### src/rtl/tdm_pkg.sv
// Shared types and constants for the 4-slot TDM demultiplexer.
package tdm_pkg;

    localparam int NUM_SLOTS = 4;
    localparam int ERRCNT_W  = 8;

    typedef logic [1:0] slot_t;

    typedef enum logic {
        HUNT = 1'b0,
        RUN  = 1'b1
    } state_t;

    // Saturating increment: holds at all-ones instead of wrapping.
    function automatic logic [ERRCNT_W-1:0] sat_inc(input logic [ERRCNT_W-1:0] v);
        return (v == {ERRCNT_W{1'b1}}) ? v : v + 1'b1;
    endfunction

endpackage

### src/rtl/tdm_slot_counter.sv
// Modulo-4 slot counter. 'load0' means the current beat is taken as slot 0,
// so the counter moves straight to 1; 'en' advances by one and wraps 3 -> 0.
module tdm_slot_counter
    import tdm_pkg::*;
(
    input  logic  clk,
    input  logic  rst,
    input  logic  en,
    input  logic  load0,
    output slot_t slot,
    output logic  last
);

    // Slot register: load0 has priority over a plain advance.
    always_ff @(posedge clk) begin
        if (rst) begin
            slot <= '0;
        end else if (load0) begin
            slot <= slot_t'(1);
        end else if (en) begin
            slot <= slot + 1'b1;
        end
    end

    assign last = (slot == slot_t'(NUM_SLOTS - 1));

endmodule

### src/rtl/tdm_demux_1x4.sv
// Receive end of a 4-slot TDM link: steers beats into four shadow lanes,
// tracks alignment from the slot-0 sync marker, and publishes complete
// frames on registered outputs one cycle after the last beat.
// Optional macro TDM_DEMUX_ERRCNT_EN adds a saturating sync-error counter.
module tdm_demux_1x4
    import tdm_pkg::*;
#(
    parameter int WIDTH = 1
) (
    input  logic             clk,
    input  logic             rst,
    input  logic [WIDTH-1:0] din,
    input  logic             din_valid,
    input  logic             frame_sync,
    output logic [WIDTH-1:0] d00,
    output logic [WIDTH-1:0] d01,
    output logic [WIDTH-1:0] d10,
    output logic [WIDTH-1:0] d11,
    output logic             frame_valid,
    output slot_t            slot,
    output logic             locked,
    output logic             sync_err
`ifdef TDM_DEMUX_ERRCNT_EN
    ,
    output logic [ERRCNT_W-1:0] err_count
`endif
);

    state_t           state;
    state_t           state_next;
    logic             cnt_en;
    logic             cnt_load0;
    logic             last;
    logic             wr_en;
    slot_t            wr_idx;
    logic             complete;
    logic             misalign;
    logic             pend;
    logic [WIDTH-1:0] shadow [NUM_SLOTS];

    tdm_slot_counter u_slot (
        .clk   (clk),
        .rst   (rst),
        .en    (cnt_en),
        .load0 (cnt_load0),
        .slot  (slot),
        .last  (last)
    );

    // State register.
    always_ff @(posedge clk) begin
        if (rst) begin
            state <= HUNT;
        end else begin
            state <= state_next;
        end
    end

    // Next state, shadow write steering, completion and misalignment detect.
    always_comb begin
        state_next = state;
        cnt_en     = 1'b0;
        cnt_load0  = 1'b0;
        wr_en      = 1'b0;
        wr_idx     = slot;
        complete   = 1'b0;
        misalign   = 1'b0;
        case (state)
            HUNT: begin
                if (din_valid && frame_sync) begin
                    wr_en      = 1'b1;
                    wr_idx     = '0;
                    cnt_load0  = 1'b1;
                    state_next = RUN;
                end
            end
            RUN: begin
                if (din_valid) begin
                    if (frame_sync && (slot != '0)) begin
                        // Resynchronise: this beat starts a fresh frame and
                        // the partial one is never published.
                        misalign  = 1'b1;
                        wr_en     = 1'b1;
                        wr_idx    = '0;
                        cnt_load0 = 1'b1;
                    end else begin
                        wr_en    = 1'b1;
                        cnt_en   = 1'b1;
                        complete = last;
                    end
                end
            end
            default: begin
                state_next = HUNT;
            end
        endcase
    end

    // Shadow lanes collect the frame under construction.
    always_ff @(posedge clk) begin
        if (rst) begin
            for (int i = 0; i < NUM_SLOTS; i++) begin
                shadow[i] <= '0;
            end
        end else if (wr_en) begin
            shadow[wr_idx] <= din;
        end
    end

    // Completion flag and one-cycle status pulses.
    always_ff @(posedge clk) begin
        if (rst) begin
            pend        <= 1'b0;
            frame_valid <= 1'b0;
            sync_err    <= 1'b0;
        end else begin
            pend        <= complete;
            frame_valid <= pend;
            sync_err    <= misalign;
        end
    end

    // Output lanes load the finished frame and hold between frames; a beat
    // landing in shadow lane 0 on the same edge does not disturb the copy.
    always_ff @(posedge clk) begin
        if (rst) begin
            d00 <= '0;
            d01 <= '0;
            d10 <= '0;
            d11 <= '0;
        end else if (pend) begin
            d00 <= shadow[0];
            d01 <= shadow[1];
            d10 <= shadow[2];
            d11 <= shadow[3];
        end
    end

    assign locked = (state == RUN);

`ifdef TDM_DEMUX_ERRCNT_EN
    // Saturating count of misaligned syncs, stepped with the sync_err pulse.
    always_ff @(posedge clk) begin
        if (rst) begin
            err_count <= '0;
        end else if (misalign) begin
            err_count <= sat_inc(err_count);
        end
    end
`else
    // Error counter not built in this configuration.
`endif

endmodule
### config.mk
export PLATFORM = asap7
export DESIGN_NAME = tdm_demux_1x4
export DESIGN_NICKNAME = d
export VERILOG_FILES = /design/src/rtl/tdm_pkg.sv /design/src/rtl/tdm_slot_counter.sv /design/src/rtl/tdm_demux_1x4.sv
export SDC_FILE = /design/constraint.sdc
export NUM_CORES = 1
export LEC_CHECK = 0
export ABC_AREA = 1
export BUFFER_PORTS_ARGS = -buffer_cell BUFx2_ASAP7_75t_R
export CORE_AREA = 3 3 7.9 8.1
export CORNER = TC
export CTS_CLUSTER_DIAMETER = 15
export DETAILED_ROUTE_END_ITERATION = 12
export DIE_AREA = 0 0 10.9 11.1
export HOLD_SLACK_MARGIN = 5.0
export MAX_ROUTING_LAYER = M5
export PLACE_DENSITY = 0.72
export SETUP_SLACK_MARGIN = 2.0
export SYNTH_ARGS = -nofsm -noshare
export SYNTH_HDL_FRONTEND = slang
export SYNTH_SLANG_ARGS = --single-unit
### constraint.sdc
# times in ps, capacitances in fF
create_clock -name clk -period 180 [get_ports clk]
set_clock_uncertainty 5 [all_clocks]
set_input_delay 18 -clock clk [delete_from_list [all_inputs] [get_ports clk]]
set_output_delay 18 -clock clk [all_outputs]
set_load 1 [all_outputs]
### asap7_excerpts/config.mk
# Some lines of asap7/config.mk
# The design's config.mk overrides what is set with ?=.
export DONT_USE_CELLS          = *x1p*_ASAP7* *xp*_ASAP7*
export DONT_USE_CELLS          += SDF* ICG*
export IO_PLACER_H             ?= M4
export IO_PLACER_V             ?= M5
export MIN_ROUTING_LAYER       ?= M2
export MIN_CLK_ROUTING_LAYER   ?= M4
export MAX_ROUTING_LAYER       ?= M7
### asap7_excerpts/tech.lef
# Some lines of asap7/lef/asap7_tech_1x_201209.lef
LAYER M1
  TYPE ROUTING ;
  DIRECTION VERTICAL ;
  PITCH 0.036 ;
  WIDTH 0.018 ;
END M1
LAYER M2
  TYPE ROUTING ;
  DIRECTION HORIZONTAL ;
  WIDTH 0.018 ;
  PITCH 0.045 0.036 ;
END M2
LAYER M3
  TYPE ROUTING ;
  DIRECTION VERTICAL ;
  PITCH 0.036 ;
  WIDTH 0.018 ;
END M3
LAYER M4
  TYPE ROUTING ;
  DIRECTION HORIZONTAL ;
  PITCH 0.048 ;
  WIDTH 0.024 ;
END M4
LAYER M5
  TYPE ROUTING ;
  DIRECTION VERTICAL ;
  PITCH 0.048 ;
  WIDTH 0.024 ;
END M5
LAYER M6
  TYPE ROUTING ;
  DIRECTION HORIZONTAL ;
  PITCH 0.064 ;
  WIDTH 0.032 ;
END M6
LAYER M7
  TYPE ROUTING ;
  DIRECTION VERTICAL ;
  PITCH 0.064 ;
  WIDTH 0.032 ;
  TYPE ROUTING ;
  DIRECTION VERTICAL ;
END M7
# Some lines of asap7/lef/asap7sc7p5t_28_R_1x_220121a.lef
SITE asap7sc7p5t
  CLASS CORE ;
  SIZE 0.054 BY 0.270 ;
END asap7sc7p5t
### asap7_excerpts/setRC.tcl
# Some lines of asap7/setRC.tcl
# kohm/um and fF/um, for estimates until the routed wires are extracted.
set_layer_rc -layer M2 -resistance 4.62311E-02 -capacitance 1.84542E-01
set_layer_rc -layer M3 -resistance 3.63251E-02 -capacitance 1.53955E-01
set_layer_rc -layer M4 -resistance 2.03083E-02 -capacitance 1.89434E-01
set_layer_rc -layer M5 -resistance 1.93005E-02 -capacitance 1.71593E-01
set_layer_rc -layer M6 -resistance 1.18619E-02 -capacitance 1.76146E-01
set_layer_rc -layer M7 -resistance 1.25311E-02 -capacitance 1.47030E-01
set_wire_rc -signal -resistance 3.23151E-02 -capacitance 1.73323E-01
set_wire_rc -clock -resistance 5.13971E-02 -capacitance 1.44549E-01
### asap7_excerpts/cells.lib
/* Parts of the Liberty data used for synthesis and timing (excerpt, values as in the source).
   Cells: for some kinds of gate, the type with the most total area after synthesis (run 1). It also
   covers part of the worst setup path after synthesis (run 1). Delay tables are given for some arcs
   of that path. Units and nominal conditions, the same in each file, are given once. Other cells,
   attributes and tables are omitted. */
/* asap7/lib/NLDM/asap7sc7p5t_AO_RVT_TT_nldm_211120.lib.gz */
library (asap7sc7p5t_AO_RVT_TT_nldm_211120) {
  delay_model : table_lookup;
  capacitive_load_unit (1,ff);
  leakage_power_unit : "1pW";
  time_unit : "1ps";
  voltage_unit : "1V";
  nom_temperature : 25;
  nom_voltage : 0.7;
  operating_conditions (PVT_0P7V_25C) {
    process : 1;
    temperature : 25;
    voltage : 0.7;
  }
  cell (AOI21x1_ASAP7_75t_R) {
    area : 0.11664;
    leakage_power () {
      value : 126.959;
    }
    pin (Y) {
      direction : output;
      function : "(!A1 * !B) + (!A2 * !B)";
    }
    pin (A1) {
      direction : input;
      capacitance : 1.11252;
      rise_capacitance : 1.09883;
      fall_capacitance : 1.11252;
    }
    pin (A2) {
      direction : input;
      capacitance : 0.963289;
      rise_capacitance : 0.963289;
      fall_capacitance : 0.962465;
    }
    pin (B) {
      direction : input;
      capacitance : 1.13437;
      rise_capacitance : 1.13437;
      fall_capacitance : 1.1324;
    }
  }
}
/* asap7/lib/NLDM/asap7sc7p5t_INVBUF_RVT_TT_nldm_220122.lib.gz */
library (asap7sc7p5t_INVBUF_RVT_TT_nldm_211120) {
  lu_table_template (delay_template_7x7_x1) {
    variable_1 : input_net_transition;
    variable_2 : total_output_net_capacitance;
  }
  cell (INVx1_ASAP7_75t_R) {
    area : 0.04374;
    leakage_power () {
      value : 51.1588;
    }
    pin (Y) {
      direction : output;
      function : "!A";
    }
    pin (A) {
      direction : input;
      capacitance : 0.619928;
      rise_capacitance : 0.619928;
      fall_capacitance : 0.619647;
    }
  }
  cell (INVx5_ASAP7_75t_R) {
    area : 0.10206;
    pin (Y) {
      direction : output;
      function : "!A";
      timing () {
        related_pin : "A";
        timing_sense : negative_unate;
        timing_type : combinational;
        cell_rise (delay_template_7x7_x1) {
          index_1 ("5, 10, 20, 40, 80, 160, 320");
          index_2 ("2.88, 5.76, 11.52, 23.04, 46.08, 92.16, 184.32");
          values ( \
            "6.07699, 8.45419, 13.1242, 22.3235, 40.7127, 77.4912, 151.029", \
            "7.86283, 10.3003, 14.9342, 24.1647, 42.5164, 79.2894, 152.796", \
            "10.396, 13.6322, 18.6898, 27.8159, 46.337, 83.1016, 156.507", \
            "13.8627, 18.4145, 25.2708, 35.5422, 53.9914, 90.9095, 164.131", \
            "18.6264, 24.9926, 34.5325, 48.3537, 69.0768, 105.724, 178.865", \
            "25.1195, 33.8131, 47.0481, 66.3447, 94.802, 136.269, 209.942", \
            "34.117, 45.9041, 64.0148, 91.1463, 129.657, 187.087, 271.032" \
          );
        }
      }
    }
    pin (A) {
      direction : input;
      capacitance : 2.90749;
      rise_capacitance : 2.90695;
      fall_capacitance : 2.90749;
    }
  }
}
/* asap7/lib/NLDM/asap7sc7p5t_SEQ_RVT_TT_nldm_220123.lib */
library (asap7sc7p5t_SEQ_RVT_TT_nldm_220123) {
  lu_table_template (delay_template_7x7) {
    variable_1 : input_net_transition;
    variable_2 : total_output_net_capacitance;
  }
  cell (DFFHQNx1_ASAP7_75t_R) {
    area : 0.2916;
    leakage_power () {
      value : 229.737;
    }
    pin (QN) {
      direction : output;
      function : "IQN";
      timing () {
        related_pin : "CLK";
        timing_sense : non_unate;
        timing_type : rising_edge;
        cell_fall (delay_template_7x7) {
          index_1 ("5, 10, 20, 40, 80, 160, 320");
          index_2 ("0.72, 1.44, 2.88, 5.76, 11.52, 23.04, 46.08");
          values ( \
            "45.3965, 50.6291, 58.9449, 71.3712, 92.0028, 130.155, 205.035", \
            "47.1353, 52.3665, 60.6831, 73.1098, 93.7363, 131.906, 206.78", \
            "50.4067, 55.6394, 63.9543, 76.3841, 97.0178, 135.181, 210.049", \
            "56.0443, 61.2689, 69.5821, 82.014, 102.663, 140.816, 215.688", \
            "63.7522, 69.0054, 77.3232, 89.7627, 110.403, 148.556, 223.446", \
            "74.2208, 79.4393, 87.7537, 100.194, 120.85, 159.017, 233.905", \
            "88.24, 93.4425, 101.744, 114.199, 134.848, 173.039, 247.907" \
          );
        }
      }
    }
    pin (CLK) {
      direction : input;
      capacitance : 0.474736;
      rise_capacitance : 0.474467;
      fall_capacitance : 0.474736;
    }
    pin (D) {
      direction : input;
      capacitance : 0.558822;
      rise_capacitance : 0.558822;
      fall_capacitance : 0.555706;
    }
    ff (IQN,IQNN) {
      clocked_on : "CLK";
      next_state : "!D";
    }
  }
}
/* asap7/lib/NLDM/asap7sc7p5t_SIMPLE_RVT_TT_nldm_211120.lib.gz */
library (asap7sc7p5t_SIMPLE_RVT_TT_nldm_211120) {
  lu_table_template (delay_template_7x7_x1) {
    variable_1 : input_net_transition;
    variable_2 : total_output_net_capacitance;
  }
  cell (NOR2x2_ASAP7_75t_R) {
    area : 0.1458;
    pin (Y) {
      direction : output;
      function : "(!A * !B)";
      timing () {
        related_pin : "B";
        timing_sense : negative_unate;
        timing_type : combinational;
        cell_rise (delay_template_7x7_x1) {
          index_1 ("5, 10, 20, 40, 80, 160, 320");
          index_2 ("1.44, 2.88, 5.76, 11.52, 23.04, 46.08, 92.16");
          values ( \
            "8.34589, 11.2507, 17.0118, 28.2723, 50.7796, 95.738, 185.601", \
            "9.89096, 12.8734, 18.6496, 29.9308, 52.5435, 97.4514, 187.264", \
            "12.4282, 16.01, 21.7877, 33.1574, 55.6265, 100.49, 190.381", \
            "15.8227, 20.4957, 27.949, 39.6375, 62.1807, 107.256, 196.874", \
            "20.1114, 26.5314, 36.6688, 52.0416, 75.9927, 120.925, 210.315", \
            "25.5267, 34.1195, 47.5992, 68.4126, 100.217, 147.987, 238.288", \
            "32.1251, 43.3743, 61.5303, 89.5269, 132.023, 196.224, 293.337" \
          );
        }
      }
    }
    pin (A) {
      direction : input;
      capacitance : 1.93079;
      rise_capacitance : 1.86264;
      fall_capacitance : 1.93079;
    }
    pin (B) {
      direction : input;
      capacitance : 2.05083;
      rise_capacitance : 2.05083;
      fall_capacitance : 2.04352;
    }
  }
}
== Word-level counts from Yosys, hierarchy flattened ==
Memories as Yosys holds them, arrays and structs flattened. A register that Yosys moved wholly into a read port is not among the register bits.
Cells that the tools add are included.

* Add/subtract/negate cells: 1
* $mul: 0
* Divide/modulo/power cells: 0
* Order comparisons: 0
* Equal/unequal tests: 1
* Shift-type cells: 0
* Mux-type cells: 24
* Bitwise gates (word level): 2
* Reductions and logical operators: 8

{| class="wikitable"
|+ Operators with widths
! cell !! number
|-
| 2-to-1 mux 1 bit || 17
|-
| 2-to-1 mux 2 bit || 4
|-
| one-hot mux 1 bit (2 select lines) || 2
|-
| one-hot mux 2 bit (2 select lines) || 1
|-
| nonzero test 2 bit || 2
|-
| OR reduction 2 bit || 2
|-
| OR reduction 4 bit || 1
|-
| adder 2 x 1 -> 2 bit (second input constant) || 1
|-
| equality test 2 bit (second input constant) || 1
|-
| logical AND 1 bit || 2
|-
| NOT 1 bit || 2
|-
| OR reduction 1 bit || 1
|}

* Flip-flop bits (word level): 6
* Latch bits: 0
* Memory bits (writable): 4
* Memory bits (read-only): 0
* Bits of input ports: 5
* Memories kept: 1

{| class="wikitable"
|+ Memory list
! name !! words !! bits a word !! read ports !! clocked after memory_dff !! write ports !! line !! RTL
|-
| shadow || 4 || 1 || 4 || 4 || 4 || tdm_demux_1x4.sv:39 || <nowiki>logic [WIDTH-1:0] shadow [NUM_SLOTS];</nowiki>
|}

== Longest topological paths before layout ==
Gate-level depths: netlist (run 1).

* Depth after elaboration: 8
* Mapped depth: 6

== By module ==
Synthesis (run 1) repeated with hierarchy kept, for this count alone.

* Cells, all modules: 94
* Area, all modules: 11.926 µm²

{| class="wikitable"
|+ Modules (own cells, without submodules)
! module !! times used !! cells an instance !! area each (µm²)
|-
| tdm_demux_1x4 || 1 || 81 || 10.162
|-
| tdm_slot_counter || 1 || 13 || 1.764
|}

== Least setup slack after synthesis (run 1) ==
No wires, ideal clock.

* Path type: register to register
* Start: register state (netlist: locked)
* End: memory shadow[1]
* Setup time: 20.0 ps
* Data arrival time: 175.8 ps
* Data required time: 155.0 ps
* Setup slack: -20.9 ps
* Cell stages (with the launch flop): 7
* Clock period less this slack: 200.9 ps
* Cells stage by stage: DFFHQNx1 INVx5 NAND2x2 AOI21x1 AND2x4 NOR2x2 NOR2x2

{| class="wikitable"
|+ RTL lines
! item !! line !! RTL
|-
| from (decl) || tdm_demux_1x4.sv:29 || <nowiki>state_t state;</nowiki>
|-
| from (signal assigned) || tdm_demux_1x4.sv:55 || <nowiki>state <= state_next;</nowiki>
|-
| to (decl) || tdm_demux_1x4.sv:39 ||
|}

== The excerpt's cells in the synthesized netlist (run 1) ==
{| class="wikitable"
|+ Cells by type
! cell !! number !! area of all instances (µm²)
|-
| DFFHQNx1 || 14 || 4.082
|-
| AOI21x1 || 9 || 1.050
|-
| INVx1 || 17 || 0.744
|-
| NOR2x2 || 4 || 0.583
|-
| INVx5 || 1 || 0.102
|-
| other types (18) || 41 || 4.330
|-
| total || 86 || 10.891
|}

== Cell delays on the worst setup path before layout (run 1) ==
No wires, ideal clock.

* Path type: register to register
* Clock arrival at the launching flip-flop: 0.0 ps

{| class="wikitable"
|+ Arcs
! cell !! arc !! edges !! slew at the input (ps) !! output load (fF) !! arc delay (ps) !! arrival at the output (ps)
|-
| DFFHQNx1 || CLK to QN || rise to fall || 0.0 || 5.02 || 66.4 || 66.4
|-
| INVx5 || A to Y || fall to rise || 48.5 || 4.56 || 17.8 || 84.2
|-
| NAND2x2 || B to Y || rise to fall || 20.2 || 1.55 || 10.6 || 94.8
|-
| AOI21x1 || A2 to Y || fall to rise || 12.0 || 4.13 || 25.5 || 120.3
|-
| AND2x4 || B to Y || rise to rise || 42.9 || 5.47 || 32.0 || 152.3
|-
| NOR2x2 || A to Y || rise to fall || 17.9 || 2.04 || 14.1 || 166.4
|-
| NOR2x2 || B to Y || fall to rise || 16.2 || 0.56 || 9.4 || 175.8
|}

* Data arrival time: 175.8 ps
* Data required time: 155.0 ps
* Setup slack: -20.9 ps

==> results of run 1 <==
-- power by group through the flow --
stage / registers, mW / logic [mW] / clock network [mW]
after global routing: 0.0972 / 0.0370 / 0.0610
after CTS: 0.0970 / 0.0346 / 0.0578
after detailed placement: 0.101 / 0.0318 / 0
after global placement: 0.101 / 0.0315 / 0
final: 0.0970 / 0.0352 / 0.0574
after floorplan: 0.101 / 0.0240 / 0
-- per-layer routing --
layer | GRT usage [%] | up-vias
M1 | - | 325
M2 | 3.80 | 365
M3 | 3.49 | 30
M4 | 1.27 | 10
M5 | 0.901 | 0
M6 | - | 0
M7 | - | -
-- logic make-up after synthesis --
kind of cell / after synthesis / share of synthesized area [%]
AO/OA/AOI/OAI: 21 / 21.4
buffers and inverters: 24 / 13.3
flip-flops: 14 / 37.5
AND/OR/NAND/NOR: 27 / 27.8
-- worst max-delay path, stage by stage, from the launching register on --
cell      delay, ps
DFFHQNx1         69
INVx5            14
NAND2x2          10
AOI21x1          29
AND2x4           31
NOR2x2           15
NOR2x2           10
-- cells in the final DEF (no fill, tap or decap), types with 3 or more instances in the layout --
cell type   n
BUFx2      18
INVx1      15
DFFHQNx1   14
BUFx3      14
AOI21x1     9
NAND2x1     7
NOR2x2      5
INVx2       4
NOR2x1      4
OA211x2     4
AO21x1      3
OAI21x1     3
-- metrics by stage --
| step | area [um^2] | hold WS, ps | worst slack [ps] | cells | TNS, ps |
|---|---|---|---|---|---|
| final | 14.2 | 9.20 | -16.0 | 151 | -74.5 |
| after global routing | 14.2 | 10.1 | -21.7 | 151 | -121 |
| after CTS | 14.0 | 5.68 | -15.2 | 149 | -71.7 |
| after detailed placement | 13.3 | 38.3 | -20.9 | 141 | -72.7 |
| after global placement | 13.3 | 37.8 | -17.2 | 141 | -59.9 |
| after floorplan | 10.9 | 29.9 | -18.6 | 86 | -64.1 |
-- final timing paths --
| check | start | endpoint | cells past startpoint |
|---|---|---|---|
| min | din_valid | locked | 3 |
| max | locked | shadow[1] | 6 |
| max reg2reg | locked | shadow[1] | 6 |
| min reg2reg | shadow[3] | shadow[3] | 3 |
-- cell type report --
class	instances	area share, %
Inverter	20	6.98
Tap cell	36	7.39
Multi-Input combinational cell	48	38.2
Sequential cell	14	28.7
Clock buffer	4	2.36
Timing Repair Buffer	29	16.3
-- repair_timing --
action,in CTS,in global routing
setup endpoints to repair,8,11
setup buffers,1,1
hold buffers,3,1
hold endpoints to repair,2,1
resized for setup,5,0
pin swaps,0,3
==> flow_metrics.env, run 1 <==
export IMPL_synth_area_um2=10.9
export IMPL_gr_total_overflow=0
export IMPL_comb_power_share_pct=18.5
export IMPL_post_drt_via_cell_ratio=4.83
export IMPL_synth_main_ff_cell="DFFHQNx1"
export IMPL_gp_congestion=0.510
export IMPL_die_w_um=10.9
export IMPL_htree_levels=1
export IMPL_wl_m4_um=17
export IMPL_finalCritPeriodShare_pct=109
export IMPL_run_status="finished, violations left"
export IMPL_share_seq_of_total_power_pct=51.2
export IMPL_ys_warn_count=1
export IMPL_violations_in_the_final_reports="negative setup slack"
export IMPL_maxSlewHeadroom_pct=75.2
export IMPL_finalCriticalPeriod_ps=196
export IMPL_timing_worst_slew_pin_value_ps=79.5
export IMPL_drt_initial_drc_count=9
export IMPL_synthCells=86
export IMPL_post_dp_hpwl_um=153
export IMPL_sequential_cell_area_um2=4.08
export IMPL_setup_viol=7
export IMPL_synthesis_nets=91
export IMPL_netSwitchingFraction_pct=27.3
export IMPL_finalCoreUtilization_pct=60.1
export IMPL_total_count_of_hold_check_failures_in_the_final_report=0
export IMPL_design_power_total_uw=190
export IMPL_crit_fanout=4
export IMPL_netlist_top_cell_by_area="DFFHQNx1"
export IMPL_vdd_ir_drop_max_v=0.00505
export IMPL_yosys_top_cells_area="DFFHQNx1 (37%), AOI21x1 (9.6%), INVx1 (6.8%)"
export IMPL_remaining_routing_drc_violations=0
export IMPL_first_pass_iters=2
export IMPL_area_growth_pct=30.4
export IMPL_std_cell_rows=18
export IMPL_placeableCoreArea_um2=23.6
export IMPL_num_vias=730
export IMPL_clock_tree_from_tritoncts="done"
export IMPL_combined_area_of_the_multi_input_logic_cells_um2=5.42
export IMPL_design_die_area_um2=121
export IMPL_synth_seq_area_share_pct=37.5
export IMPL_post_synth_top_count_cell="INVx1"
export IMPL_cts_root_to_sink_buffers=2
export IMPL_top_register="shadow"
export IMPL_grt_max_degree=10
export IMPL_initial_utilization_pct=46.1
export IMPL_m2_length_um=76
export IMPL_io_pins=14
export IMPL_rsz0062_at_grt="true"
export IMPL_first_global_vias=682
export IMPL_synth_async_sr_flop_share_pct=0
export IMPL_p_int_uw=138
export IMPL_clock_latency_on_the_worst_skew_pair_ps=43
export IMPL_timing_hold_worst_class="in2reg"
export IMPL_clock_power_share_pct=30.3
export IMPL_synth_ff_latch_count=14
export IMPL_power_density_nw_per_um2=13400
export IMPL_cts_sink_count=14
export IMPL_fmax_mhz=5100
export IMPL_num_antenna_cells=0
export IMPL_cp_arrival_ps=222
export IMPL_finalWirelength_um=186
export IMPL_io_buffers=13
export IMPL_finalMaxSlewViolations=0
export IMPL_worst_setup_path_type="reg2reg"
export IMPL_yosys_area_top_type_share_pct=37.5
export IMPL_power_switching_uw=51.9
export IMPL_tritoncts_num_buffers=3
export IMPL_grt_first_pass_wirelength_um=300
export IMPL_m3_wirelength_um=84
export IMPL_register_to_register_setup_slack_ps=-16
export IMPL_final_fill_count=123
export IMPL_antenna_left=0
export IMPL_synth_top_cells_by_count="INVx1 (17), DFFHQNx1 (14), AOI21x1 (9), NAND2x1 (7), NOR2x1 (5)"
export IMPL_final_layout_size_suffix_gt1_share_pct=47.0
export IMPL_cap_violations=0
export IMPL_yosys_cell_types_count=23
export IMPL_clkTransAtPathRegs_ps=27
export IMPL_chipHeight_um=11.1
export IMPL_largest_registers_in_the_final_layout="shadow (4), u_slot.slot (2)"
export IMPL_grt_total_usage_pct=2.50
export IMPL_layout_setup_ws_ps=-16.0
export IMPL_worst_setup_path_start_kind="flop"
export IMPL_largest_register_ffs=4
export IMPL_wp_data_required_ps=206
export IMPL_synth_area_per_cell_um2=0.127
export IMPL_nNetsFinal=121
export IMPL_routed_wire_length_per_instance_um=1.23
export IMPL_cts_root_buffer="BUFx2"
export IMPL_p_leak_nw=13.2
export IMPL_highest_layer="M5"
export IMPL_setup_worst_path_end_class="flop"
No activity file was read; power rests on OpenSTA's default activity.
==> run 2, diff against run 1 <==
--- a/config.mk
+++ b/config.mk
@@ -15,7 +15,7 @@
 export HOLD_SLACK_MARGIN = 5.0
 export MAX_ROUTING_LAYER = M5
 export PLACE_DENSITY = 0.72
-export SETUP_SLACK_MARGIN = 2.0
+export SETUP_SLACK_MARGIN = 40.0
 export SYNTH_ARGS = -nofsm -noshare
 export SYNTH_HDL_FRONTEND = slang
 export SYNTH_SLANG_ARGS = --single-unit
==> run 2 against run 1 <==
Net effect: the run still ends with negative setup slack unresolved; sequential cell count did not move; setup slack improved by 1.6 ps; via count rose by 2.1%; hold slack got worse by 1.2 ps; final area rose by 2.5%; wire length fell by 1.1%; fmax rose by 0.83%; cell count rose by 2.0%; critical endpoint unchanged; largest cell class unchanged; largest power group unchanged.
==> flow_metrics.env, run 2 (synthesis results as in run 1) <==
export IMPL_layout_setup_ws_ps=-14.3
export IMPL_cp_arrival_ps=219
export IMPL_most_common_cell_after_layout_fill_and_taps_aside="BUFx3"
export IMPL_setup_worst_path_end_class="flop"
export IMPL_routed_wire_length_per_instance_um=1.19
export IMPL_std_cell_rows=18
export IMPL_largest_registers_in_the_final_layout="shadow (4), u_slot.slot (2)"
export IMPL_cts_sink_count=14
export IMPL_first_pass_iters=3
export IMPL_violations_in_the_final_reports="negative setup slack"
export IMPL_die_w_um=10.9
export IMPL_timing_critical_path_slowest_stage_cell="DFFHQNx1"
export IMPL_p_leak_nw=14.5
export IMPL_clock_tree_from_tritoncts="done"
export IMPL_worst_path_most_repeated_cell="NOR2x2"
export IMPL_first_global_vias=695
export IMPL_total_count_of_hold_check_failures_in_the_final_report=0
export IMPL_tritoncts_num_buffers=3
export IMPL_critical_path_top_delay_family="flip-flops"
export IMPL_grt_max_degree=10
export IMPL_timing_hold_worst_class="in2reg"
export IMPL_layout_common_cells="BUFx3 (25), INVx1 (14), DFFHQNx1 (14), BUFx2 (11), AOI21x1 (9)"
export IMPL_worst_setup_path_type="reg2reg"
export IMPL_fmax_mhz=5150
export IMPL_worst_setup_path_start_kind="flop"
export IMPL_crit_fanout=4
export IMPL_grt_total_usage_pct=2.56
export IMPL_rsz0062_at_grt="true"
export IMPL_vdd_ir_drop_max_v=0.00491
export IMPL_clock_latency_on_the_worst_skew_pair_ps=41
export IMPL_finalMaxSlewViolations=0
export IMPL_placeableCoreArea_um2=23.6
export IMPL_final_fill_count=140
export IMPL_use_m3_pct=3.61
export IMPL_timing_critical_path_buf_inv=1
export IMPL_timing_worst_slew_pin_value_ps=79.7
export IMPL_grt_first_pass_wirelength_um=308
export IMPL_critPathMaxStageDelay_ps=69
export IMPL_gr_total_overflow=0
export IMPL_power_density_nw_per_um2=12100
export IMPL_htree_levels=1
export IMPL_maxSlewHeadroom_pct=75.1
export IMPL_cts_root_buffer="BUFx2"
export IMPL_num_antenna_cells=0
export IMPL_remaining_routing_drc_violations=0
export IMPL_post_drt_via_cell_ratio=4.84
export IMPL_area_growth_pct=33.6
export IMPL_drt_initial_drc_count=8
export IMPL_io_pins=14
export IMPL_final_layout_size_suffix_gt1_share_pct=49.2
export IMPL_wp_data_required_ps=204
export IMPL_clkTransAtPathRegs_ps=24
export IMPL_grt_most_used_layer="M2"
export IMPL_initial_utilization_pct=46.1
export IMPL_antenna_left=0
export IMPL_combined_area_of_the_multi_input_logic_cells_um2=5.42
export IMPL_top_register="shadow"
export IMPL_globalRoutem2Util_pct=3.75
export IMPL_finalCritPeriodShare_pct=108
export IMPL_nNetsFinal=125
export IMPL_setup_viol=8
export IMPL_io_buffers=13
export IMPL_chipHeight_um=11.1
export IMPL_run_status="finished, violations left"
export IMPL_finalCriticalPeriod_ps=194
export IMPL_finalWirelength_um=184
export IMPL_sequential_cell_area_um2=4.08
export IMPL_setup_total_negative_slack_ps=-57.8
export IMPL_cap_violations=0
export IMPL_largest_register_ffs=4
export IMPL_design_power_total_uw=177
export IMPL_cts_root_to_sink_buffers=2
export IMPL_groute_layer_m4_usage_pct=1.43
export IMPL_timing_critical_path_cells="INVx5 -> NAND2x2 -> AOI21x1 -> AND2x4 -> NOR2x2 -> NOR2x2"
export IMPL_num_vias=745
export IMPL_design_die_area_um2=121
export IMPL_gp_congestion=0.502
export IMPL_post_dp_hpwl_um=156
==> run 2: power breakdown <==
part           internal, mW  total (mW)  leakage, nW  switching, mW
Clock                0.0173      0.0444        0.205         0.0271
Combinational        0.0155      0.0350         11.2         0.0195
Sequential           0.0949      0.0971         3.09        0.00223
==> run 2: area by class of cell <==
cell class	count	area share [%]
Sequential cell	14	28.1
Multi-Input combinational cell	48	37.3
Tap cell	36	7.21
Inverter	20	6.91
Timing Repair Buffer	33	19.0
Clock buffer	3	1.50
==> run 2: path summary, 6_finish.rpt <==
check,startpoint,to,slack (ps),cells past startpoint
worst min register to register,shadow[3],shadow[3],56,3
worst max-delay path,locked,shadow[1],-14,6
worst max register to register,locked,shadow[1],-14,6
worst min-delay path,din,shadow[3],8,4
==> run 2: per-layer routing <==
metal	vias up	routed length (um)
M1	332	-
M2	369	72
M3	34	85
M4	10	17
M5	0	9
M6	0	0
M7	-	0
==> run 2: worst reg2reg max path, delay by kind of cell (launching register included) <==
family / cells / stage delay, ps
buffers and inverters: 1 / 14
flip-flops: 1 / 69
AND/OR/NAND/NOR: 4 / 67
AO/OA/AOI/OAI: 1 / 28
==> run 2: per-stage QoR <==
stage	util [%]	hold slack (ps)	std cells	instance area, um^2	setup slack (ps)
2_1_floorplan	-	29.9	86	10.9	-18.6
3_3_place_gp	56.3	37.8	141	13.3	-17.4
3_5_place_dp	56.3	38.5	141	13.3	-21.0
4_1_cts	60.9	5.55	152	14.4	-15.0
5_1_grt	61.6	5.88	154	14.6	-20.5
6_report	61.6	7.98	154	14.6	-14.3
==> run 2: what timing repair did <==
| action | in CTS | in global routing |
|---|---|---|
| resized for setup | 11 | 0 |
| pin swaps | 1 | 3 |
| setup buffers | 6 | 1 |
| hold endpoints to repair | 2 | 1 |
| gates cloned | 0 | 0 |
| hold buffers | 2 | 1 |
| setup endpoints to repair | 21 | 22 |
==> run 3, diff against run 2 <==
--- a/config.mk
+++ b/config.mk
@@ -14,7 +14,7 @@
 export DIE_AREA = 0 0 10.9 11.1
 export HOLD_SLACK_MARGIN = 5.0
 export MAX_ROUTING_LAYER = M5
-export PLACE_DENSITY = 0.72
+export PLACE_DENSITY_LB_ADDON = 0.05
 export SETUP_SLACK_MARGIN = 40.0
 export SYNTH_ARGS = -nofsm -noshare
 export SYNTH_HDL_FRONTEND = slang
==> run 3 against run 2 <==
Net effect: the flow still finishes with violations (negative setup slack); fmax increased by 2.1%; cell count increased by 1.9%; combinational power increased by 3%; sequential cell count unchanged; sequential share of layout area decreased by 0.64 points; sequential power about the same; hold slack got worse by 1.2 ps; critical path depth unchanged; power increased by 1.1%.
==> flow_metrics.env, run 3 (synthesis results as in run 1) <==
export IMPL_dpl_instance_area_um2=13.5
export IMPL_finalCritPeriodShare_pct=106
export IMPL_design_die_area_um2=121
export IMPL_finalMaxSlewViolations=0
export IMPL_finalNonFillerCells=157
export IMPL_finalWirelength_um=199
export IMPL_wl_m4_um=25
export IMPL_timing_critical_path_cells="INVx5 -> NAND2x2 -> AOI21x1 -> AND2x4 -> NOR2x2 -> NOR2x2"
export IMPL_area_growth_pct=37.2
export IMPL_worst_setup_path_start_kind="flop"
export IMPL_worst_hold_slack_ps=6.74
export IMPL_finalCriticalPeriod_ps=190
export IMPL_worstHoldPathCells=4
export IMPL_rsz0062_at_grt="true"
export IMPL_post_drt_via_cell_ratio=4.72
export IMPL_cts_sink_count=14
export IMPL_power_density_nw_per_um2=11900
export IMPL_cap_violations=0
export IMPL_die_w_um=10.9
export IMPL_startpoint_of_the_worst_slack_reg_to_reg_timing_path="locked"
export IMPL_grt_total_usage_pct=2.77
export IMPL_share_seq_of_total_power_pct=54.4
export IMPL_timing_hold_worst_class="in2reg"
export IMPL_clock_tree_from_tritoncts="done"
export IMPL_top_register="shadow"
export IMPL_largest_register_ffs=4
export IMPL_worst_setup_path_startpoint="locked"
export IMPL_num_antenna_cells=0
export IMPL_hold_start="din"
export IMPL_run_status="finished, violations left"
export IMPL_routed_wire_length_per_instance_um=1.27
export IMPL_comb_power_share_pct=20.3
export IMPL_clock_power_share_pct=25.3
export IMPL_setup_viol=7
export IMPL_violations_in_the_final_reports="negative setup slack"
export IMPL_layout_setup_ws_ps=-10.3
export IMPL_first_pass_iters=2
export IMPL_fmax_mhz=5260
export IMPL_netSwitchingFraction_pct=27.9
export IMPL_power_switching_uw=49.8
export IMPL_post_dp_hpwl_um=162
export IMPL_antenna_left=0
export IMPL_tritoncts_num_buffers=3
export IMPL_final_layout_size_suffix_gt1_share_pct=51.2
export IMPL_crit_fanout=4
export IMPL_timing_worst_slew_pin_value_ps=60.9
export IMPL_p_int_uw=129
export IMPL_setup_worst_path_end_class="flop"
export IMPL_num_vias=741
export IMPL_layout_common_cells="BUFx3 (26), INVx1 (14), DFFHQNx1 (13), BUFx2 (11), AOI21x1 (9)"
export IMPL_grt_most_used_layer="M3"
export IMPL_vdd_ir_drop_max_v=0.00559
export IMPL_design_power_total_uw=179
export IMPL_p_leak_nw=15.4
export IMPL_clkTransAtPathRegs_ps=24
export IMPL_setup_total_negative_slack_ps=-53.0
export IMPL_wp_data_required_ps=208
export IMPL_initial_utilization_pct=46.1
export IMPL_chipHeight_um=11.1
export IMPL_m3_wirelength_um=93
export IMPL_combined_area_of_the_multi_input_logic_cells_um2=5.42
export IMPL_first_global_vias=774
export IMPL_critPathMaxStageDelay_ps=69
export IMPL_drt_initial_drc_count=34
export IMPL_maxSlewHeadroom_pct=81.0
export IMPL_globalRoutem2Util_pct=3.94
export IMPL_worst_setup_path_type="reg2reg"
export IMPL_nNetsFinal=128
export IMPL_gp_congestion=0.526
export IMPL_grt_max_degree=9
export IMPL_io_pins=14
export IMPL_gr_total_overflow=0
export IMPL_largest_registers_in_the_final_layout="shadow (4), u_slot.slot (2)"
export IMPL_clock_latency_on_the_worst_skew_pair_ps=42
export IMPL_worst_path_most_repeated_cell="NOR2x2"
export IMPL_timing_reg2reg_worst_path_depth=6
export IMPL_most_common_cell_after_layout_fill_and_taps_aside="BUFx3"
export IMPL_grt_first_pass_wirelength_um=330
export IMPL_sequential_cell_area_um2=4.10
export IMPL_cts_root_to_sink_buffers=2
export IMPL_post_place_cells=143
export IMPL_register_to_register_setup_slack_ps=-10
export IMPL_total_count_of_hold_check_failures_in_the_final_report=0
export IMPL_final_fill_count=145
export IMPL_cts_root_buffer="BUFx2"
export IMPL_use_m3_pct=4.01
export IMPL_placeableCoreArea_um2=23.6
export IMPL_timing_critical_path_slowest_stage_cell="DFFHQNx1"
export IMPL_std_cell_rows=18
export IMPL_htree_levels=1
export IMPL_io_buffers=13
export IMPL_m2_length_um=76
export IMPL_cell_area_after_layout_um2=14.9
export IMPL_remaining_routing_drc_violations=0
export IMPL_groute_layer_m4_usage_pct=1.79
export IMPL_cp_arrival_ps=218
run 3: power groups by stage:
stage,logic [mW],clock network (mW),registers [mW]
3_3_place_gp,0.0329,0,0.101
2_1_floorplan,0.0242,0,0.101
4_1_cts,0.0353,0.0464,0.0971
6_report,0.0362,0.0452,0.0971
3_5_place_dp,0.0330,0,0.101
5_1_grt,0.0380,0.0488,0.0973
run 3: cell type report:
class	instances	share of cell area (%)
flip-flops and latches	14	27.4
inverters	20	6.73
multi-input cells	48	36.3
well taps	36	7.02
repair buffers	36	21.1
clock buffers	3	1.46
run 3: critical path: cells and delay by family (launching register included):
kind | cells | cell delay (ps)
flip-flops | 1 | 69
buffers and inverters | 1 | 14
AO/OA/AOI/OAI | 1 | 27
AND/OR/NAND/NOR | 4 | 65
run 3: final timing paths:
check | to
setup / recovery | shadow[1]
hold / removal | shadow[3]
setup reg to reg | shadow[1]
hold reg to reg | shadow[3]
run 3: layer usage:
metal / vias to the layer above / part of all wire, %
M1: 338 / -
M2: 370 / 38
M3: 25 / 47
M4: 8 / 13
M5: 0 / 2.0
M6: 0 / 0
M7: - / 0
run 3: repair_timing:
action,CTS,global route
endpoints found under the setup margin,21,22
endpoints found under the hold margin,1,0
gates resized for setup,12,1
hold buffers,2,0
setup buffers,8,1
pin swaps,8,2
run 3: stage by stage:
step	utilization, %	setup WS (ps)
6_report	63.3	-10.3
5_1_grt	63.3	-17.2
4_1_cts	62.7	-10.3
3_5_place_dp	57.0	-13.7
3_3_place_gp	57.0	-12.8
2_1_floorplan	-	-18.6
